File: config.mk
export PLATFORM = asap7
export DESIGN_NAME = imem_loader
export DESIGN_NICKNAME = d
export VERILOG_FILES = /design/src/rtl/imem_loader_pkg.sv /design/src/rtl/imem_word_packer.sv /design/src/rtl/imem_loader.sv
export SDC_FILE = /design/constraint.sdc
export NUM_CORES = 1
export LEC_CHECK = 0
export BUFFER_PORTS_ARGS = -buffer_cell BUFx2_ASAP7_75t_R
export CAP_MARGIN = 20
export CORE_MARGIN = 2
export CORE_UTILIZATION = 43
export CORNER = TC
export DETAILED_ROUTE_END_ITERATION = 10
export PLACE_DENSITY = 0.73
export SLEW_MARGIN = 20
export SYNTH_ARGS = -nofsm -noshare
export SYNTH_HDL_FRONTEND = slang
export SYNTH_SLANG_ARGS = --single-unit
File: constraint.sdc
# times in ps, capacitances in fF
create_clock -name clk -period 350 [get_ports clk]
set_input_delay 52.5 -clock clk [delete_from_list [all_inputs] [get_ports clk]]
set_output_delay 52.5 -clock clk [all_outputs]
set_load 2 [all_outputs]
File: src/rtl/imem_loader_pkg.sv
// Shared types and constants for the instruction-memory boot loader.
package imem_loader_pkg;

    typedef enum logic [2:0] {
        ST_IDLE   = 3'd0,
        ST_LEN_LO = 3'd1,
        ST_LEN_HI = 3'd2,
        ST_DATA   = 3'd3,
        ST_WRITE  = 3'd4,
        ST_DONE   = 3'd5
    } state_t;

    // Header is a little-endian 16-bit word count.
    localparam int HDR_BYTES      = 2;
    // Bytes packed into one 32-bit instruction.
    localparam int BYTES_PER_WORD = 4;

endpackage

File: src/rtl/imem_word_packer.sv
// Little-endian byte-to-word packer: byte k of a word lands in bits [8k+7:8k].
// The word output already includes the byte being accepted this cycle, so the
// parent can capture a complete word on the same edge that word_full is high.
module imem_word_packer
    import imem_loader_pkg::*;
(
    input  logic        clk,
    input  logic        rst,
    input  logic        clear,
    input  logic        accept,
    input  logic [7:0]  data,
    output logic [31:0] word,
    output logic        word_full
);

    logic [1:0]  byte_cnt_reg;
    logic [31:0] word_reg;

    // Each lane takes the incoming byte only when it is the lane being filled.
    genvar gi;
    generate
        for (gi = 0; gi < BYTES_PER_WORD; gi++) begin : g_lane
            assign word[gi*8 +: 8] = (accept && (byte_cnt_reg == 2'(gi)))
                                     ? data : word_reg[gi*8 +: 8];
        end
    endgenerate

    assign word_full = accept && (byte_cnt_reg == 2'(BYTES_PER_WORD - 1));

    // Advance the byte counter (wrapping after lane 3) and latch each accepted byte.
    always_ff @(posedge clk) begin
        if (rst || clear) begin
            byte_cnt_reg <= 2'd0;
            word_reg     <= 32'd0;
        end else if (accept) begin
            byte_cnt_reg <= byte_cnt_reg + 2'd1;
            word_reg     <= word;
        end
    end

endmodule

File: src/rtl/imem_loader.sv
// Boot-time instruction memory writer: reads a word-count header and a
// little-endian byte stream, writes one 32-bit word per four bytes, and holds
// the CPU in reset for the duration of the load.
module imem_loader
    import imem_loader_pkg::*;
#(
    parameter int MEM_DEPTH = 256,
    parameter int LEN_W     = 16
) (
    input  logic        clk,
    input  logic        rst,
    input  logic        start,
    input  logic        in_valid,
    input  logic [7:0]  in_data,
    output logic        in_ready,
    output logic        wr_en,
    output logic [31:0] wr_addr,
    output logic [31:0] wr_data,
    output logic        cpu_hold,
    output logic        done,
    output logic        err
);

    localparam logic [LEN_W:0] DEPTH_EXT = (LEN_W + 1)'(MEM_DEPTH);

    state_t             state_reg;
    state_t             state_next;
    logic [LEN_W-1:0]   len_reg;
    logic [LEN_W:0]     word_idx_reg;
    logic [LEN_W:0]     word_idx_inc;
    logic [LEN_W-1:0]   len_full;
    logic               accept;
    logic               start_ok;
    logic               len_zero;
    logic               len_over;
    logic               last_word;
    logic               pack_accept;
    logic [31:0]        packed_word;
    logic               word_full;

    assign in_ready     = (state_reg == ST_LEN_LO) || (state_reg == ST_LEN_HI) ||
                          (state_reg == ST_DATA);
    assign wr_en        = (state_reg == ST_WRITE);
    assign accept       = in_valid && in_ready;
    assign start_ok     = start && ((state_reg == ST_IDLE) || (state_reg == ST_DONE));
    // High header byte combined with the low byte already captured.
    assign len_full     = {in_data, len_reg[7:0]};
    assign len_zero     = (len_full == '0);
    assign len_over     = ({1'b0, len_full} > DEPTH_EXT);
    assign word_idx_inc = word_idx_reg + 1'b1;
    assign last_word    = (word_idx_inc == {1'b0, len_reg});
    assign pack_accept  = accept && (state_reg == ST_DATA);

    imem_word_packer u_packer (
        .clk       (clk),
        .rst       (rst),
        .clear     (start_ok),
        .accept    (pack_accept),
        .data      (in_data),
        .word      (packed_word),
        .word_full (word_full)
    );

    // Next-state decision for the load sequencer.
    always_comb begin
        state_next = state_reg;
        case (state_reg)
            ST_IDLE, ST_DONE: if (start) state_next = ST_LEN_LO;
            ST_LEN_LO:        if (accept) state_next = ST_LEN_HI;
            ST_LEN_HI: begin
                if (accept) begin
                    if (len_zero)      state_next = ST_DONE;
                    else if (len_over) state_next = ST_IDLE;
                    else               state_next = ST_DATA;
                end
            end
            ST_DATA:          if (word_full) state_next = ST_WRITE;
            ST_WRITE:         state_next = last_word ? ST_DONE : ST_DATA;
            default:          state_next = ST_IDLE;
        endcase
    end

    // State, header/index counters and registered status/write outputs.
    always_ff @(posedge clk) begin
        if (rst) begin
            state_reg    <= ST_IDLE;
            len_reg      <= '0;
            word_idx_reg <= '0;
            wr_addr      <= 32'd0;
            wr_data      <= 32'd0;
            cpu_hold     <= 1'b0;
            done         <= 1'b0;
            err          <= 1'b0;
        end else begin
            state_reg <= state_next;
            case (state_reg)
                ST_IDLE, ST_DONE: begin
                    if (start) begin
                        done         <= 1'b0;
                        err          <= 1'b0;
                        cpu_hold     <= 1'b1;
                        word_idx_reg <= '0;
                        len_reg      <= '0;
                    end
                end
                ST_LEN_LO: begin
                    if (accept) len_reg[7:0] <= in_data;
                end
                ST_LEN_HI: begin
                    if (accept) begin
                        len_reg <= len_full;
                        if (len_zero) begin
                            done     <= 1'b1;
                            cpu_hold <= 1'b0;
                        end else if (len_over) begin
                            err      <= 1'b1;
                            cpu_hold <= 1'b0;
                        end
                    end
                end
                ST_DATA: begin
                    // Capture the word and its address so they stay stable in WRITE and after.
                    if (word_full) begin
                        wr_data <= packed_word;
                        wr_addr <= 32'({word_idx_reg, 2'b00});
                    end
                end
                ST_WRITE: begin
                    word_idx_reg <= word_idx_inc;
                    if (last_word) begin
                        done     <= 1'b1;
                        cpu_hold <= 1'b0;
                    end
                end
                default: ;
            endcase
        end
    end

endmodule

==> run metrics <==
first-pass GRT wire length slightly below 3000 um; Synth top cells by count DFFHQNx1, INVx1, AO21x1, OA211x2, BUFx2; Clk Latency, worst-skew pair 84 ps; routability cong. 0.576; antenna fix cells 0; hold_ws 15.3 ps; Synth Flop Type DFFHQNx1; GRT Util Overall just under 7%; Hold Path Class input pin to register; final worst-path cycle share 97.1%; min Tclk post-route 340 ps; cell row count 51; nets between 700 and 800; placed cells 835; Syn Std Cell Area 85.0 sq um; synthesis warning total 1; DRC 0; Detailed Route Iter0 Violations 152; Max Clk Rate approximately 2.9 GHz; Power Dens Cells 13400 nW/um^2; Core Area 193 sq um; Setup Skew 6.16 ps; grt ovf 0; Setup CP Type register to output pin; leakage power 0.104 uW; routed wire length 1890 um; Area Overhead vs Synth 16.2%; cell accounting for the most synthesized area DFFHQNx1; vias in the first global route between 5000 and 6000; crit path DAT between 200 and 300 ps; CTS tree built; Max Cap Viol 0; largest cells by area after synthesis DFFHQNx1, OA211x2, AO21x1; CTS buffer count 17; post-detailed-route count of antenna-violating nets 0; Worst Path Max Fanout 10; synthesized flop and latch total around 110; max-slew violation count 0; Hold Fails Final Rpt 0; hold wc startpoint rst; worst slew pin tran 140 ps; H-tree depth 4; ys async rst share 0%; Die H approximately 18 um; fraction of layout cells with a size suffix above 1 about 37%; Starting Density 44.1%; RSZ-0062 raised after global routing false; via/cell ratio 7.12; WL per Instance 2.16 um; register area share after synthesis 39.1%; status completed; Reg-to-Reg Start word_idx_reg[2]; most frequent cell after synthesis DFFHQNx1; Worst VDD drop 4.61 mV; clk sinks 114; Fill cells 1020; CP Launch Point state_reg[0]; Power, Total roughly 1300 uW; Setup violations, final 0; largest net degree at the start of global routing 57; Longest Clk Path Bufs 2; Clock transition at path regs 15 ps; Synth top area share 39.1%; Worst Setup End Kind output pin; Port Buffer Count 65; synth unique cells 34; max reg flops 32; Root Buffer BUFx4; Final Core Density slightly above 50%; dpl hpwl 1330 um; crit start category register; critical path required time 298 ps; width of the die 18.1 um; Initial DRT Pass Iterations 4; synthesized area per cell 0.124 sq um; Post-Syn Instances 686; Slew headroom 56.1%; vias 6212; final std cells w/o fill 873; Top Ports 81; die area 326 sq um
## where the power goes
part           switching (uW)  total (uW)  internal (uW)  leakage [uW]
Sequential               16.3         438            421        0.0250
Clock                     185         574            389        0.0104
Combinational             185         311            126        0.0684
Total                     387        1320            936         0.104
## critical path, stage by stage, from the launching register on
cell and delay (ps):
DFFHQNx1 55, BUFx3 31, NAND2x1 19, OR2x2 32, INVx2 30, BUFx2 32
## cells in the final DEF (no fill, tap or decap), types with 6 or more instances in the layout
| cell type | count |
|---|---|
| AO21x1 | 66 |
| NAND2x1 | 42 |
| BUFx10 | 16 |
| AOI21x1 | 11 |
| OA211x2 | 62 |
| XNOR2x2 | 20 |
| OR4x1 | 10 |
| OR3x1 | 25 |
| NOR2x1 | 37 |
| BUFx24 | 6 |
| AOI211x1 | 8 |
| BUFx2 | 66 |
| OAI21x1 | 7 |
| AND3x1 | 26 |
| AND2x2 | 14 |
| AND4x1 | 14 |
| BUFx3 | 38 |
| INVx1 | 95 |
| OA21x2 | 39 |
| TIELOx1 | 15 |
| DFFHQNx1 | 114 |
## metrics by stage
stage	TNS (ps)	setup slack [ps]	instance area, sq um
6_report	0	10.3	98.8
3_5_place_dp	0	11.1	91.4
5_1_grt	0	0.283	98.8
4_1_cts	0	5.00	98.3
2_1_floorplan	-2.36	-1.64	85.6
3_3_place_gp	0	12.7	91.4
## metal layers
layer  routed length (um)  vias up  global-route usage [%]
M1                      -     2433                       -
M2                    721     3321                    15.9
M3                    887      396                    13.3
M4                    225       62                    2.91
M5                     53        0                    1.78
M6                      0        0                       0
M7                      0        -                       0
## cell families (layout without fill, tap and decap cells)
kind of cell	Yosys count	in the layout	synth area share, %
buffers and inverters	162	233	10.8
other	1	15	0.0515
AOI/OAI and AO/OA	203	203	25.9
xor gates and xnor gates	25	25	4.77
adders and majority gates	1	1	0.154
DFF	114	114	39.1
and+or+nand+nor	180	180	19.2
## area by class of cell
cell class | instances | area, sq um | share of cell area [%]
clock buffers | 24 | 6.11 | 6.18
clock inverters | 8 | 0.787 | 0.797
inverters | 96 | 4.21 | 4.27
multi-input cells | 409 | 42.5 | 43.0
flip-flops and latches | 114 | 33.2 | 33.7
well taps | 102 | 2.97 | 3.01
tie cells | 15 | 0.656 | 0.664
repair buffers | 105 | 8.28 | 8.38
## path summary, 6_finish.rpt
kind | slack [ps] | cells after the start | to
worst min register to register | 59 | 1 | wr_data[0]
worst max-delay path | 10 | 5 | wr_en
worst max register to register | 11 | 7 | cpu_hold
worst min-delay path | 15 | 3 | wr_data[5]
## what timing repair did
action | in CTS | in global routing
endpoints found under the hold margin | 5 | 0
pin swaps | 0 | 4
hold buffers | 1 | 0
setup buffers | 0 | 5
setup endpoints to repair | 1 | 1
resized for setup | 1 | 0
No activity file was read; power rests on OpenSTA's default activity.
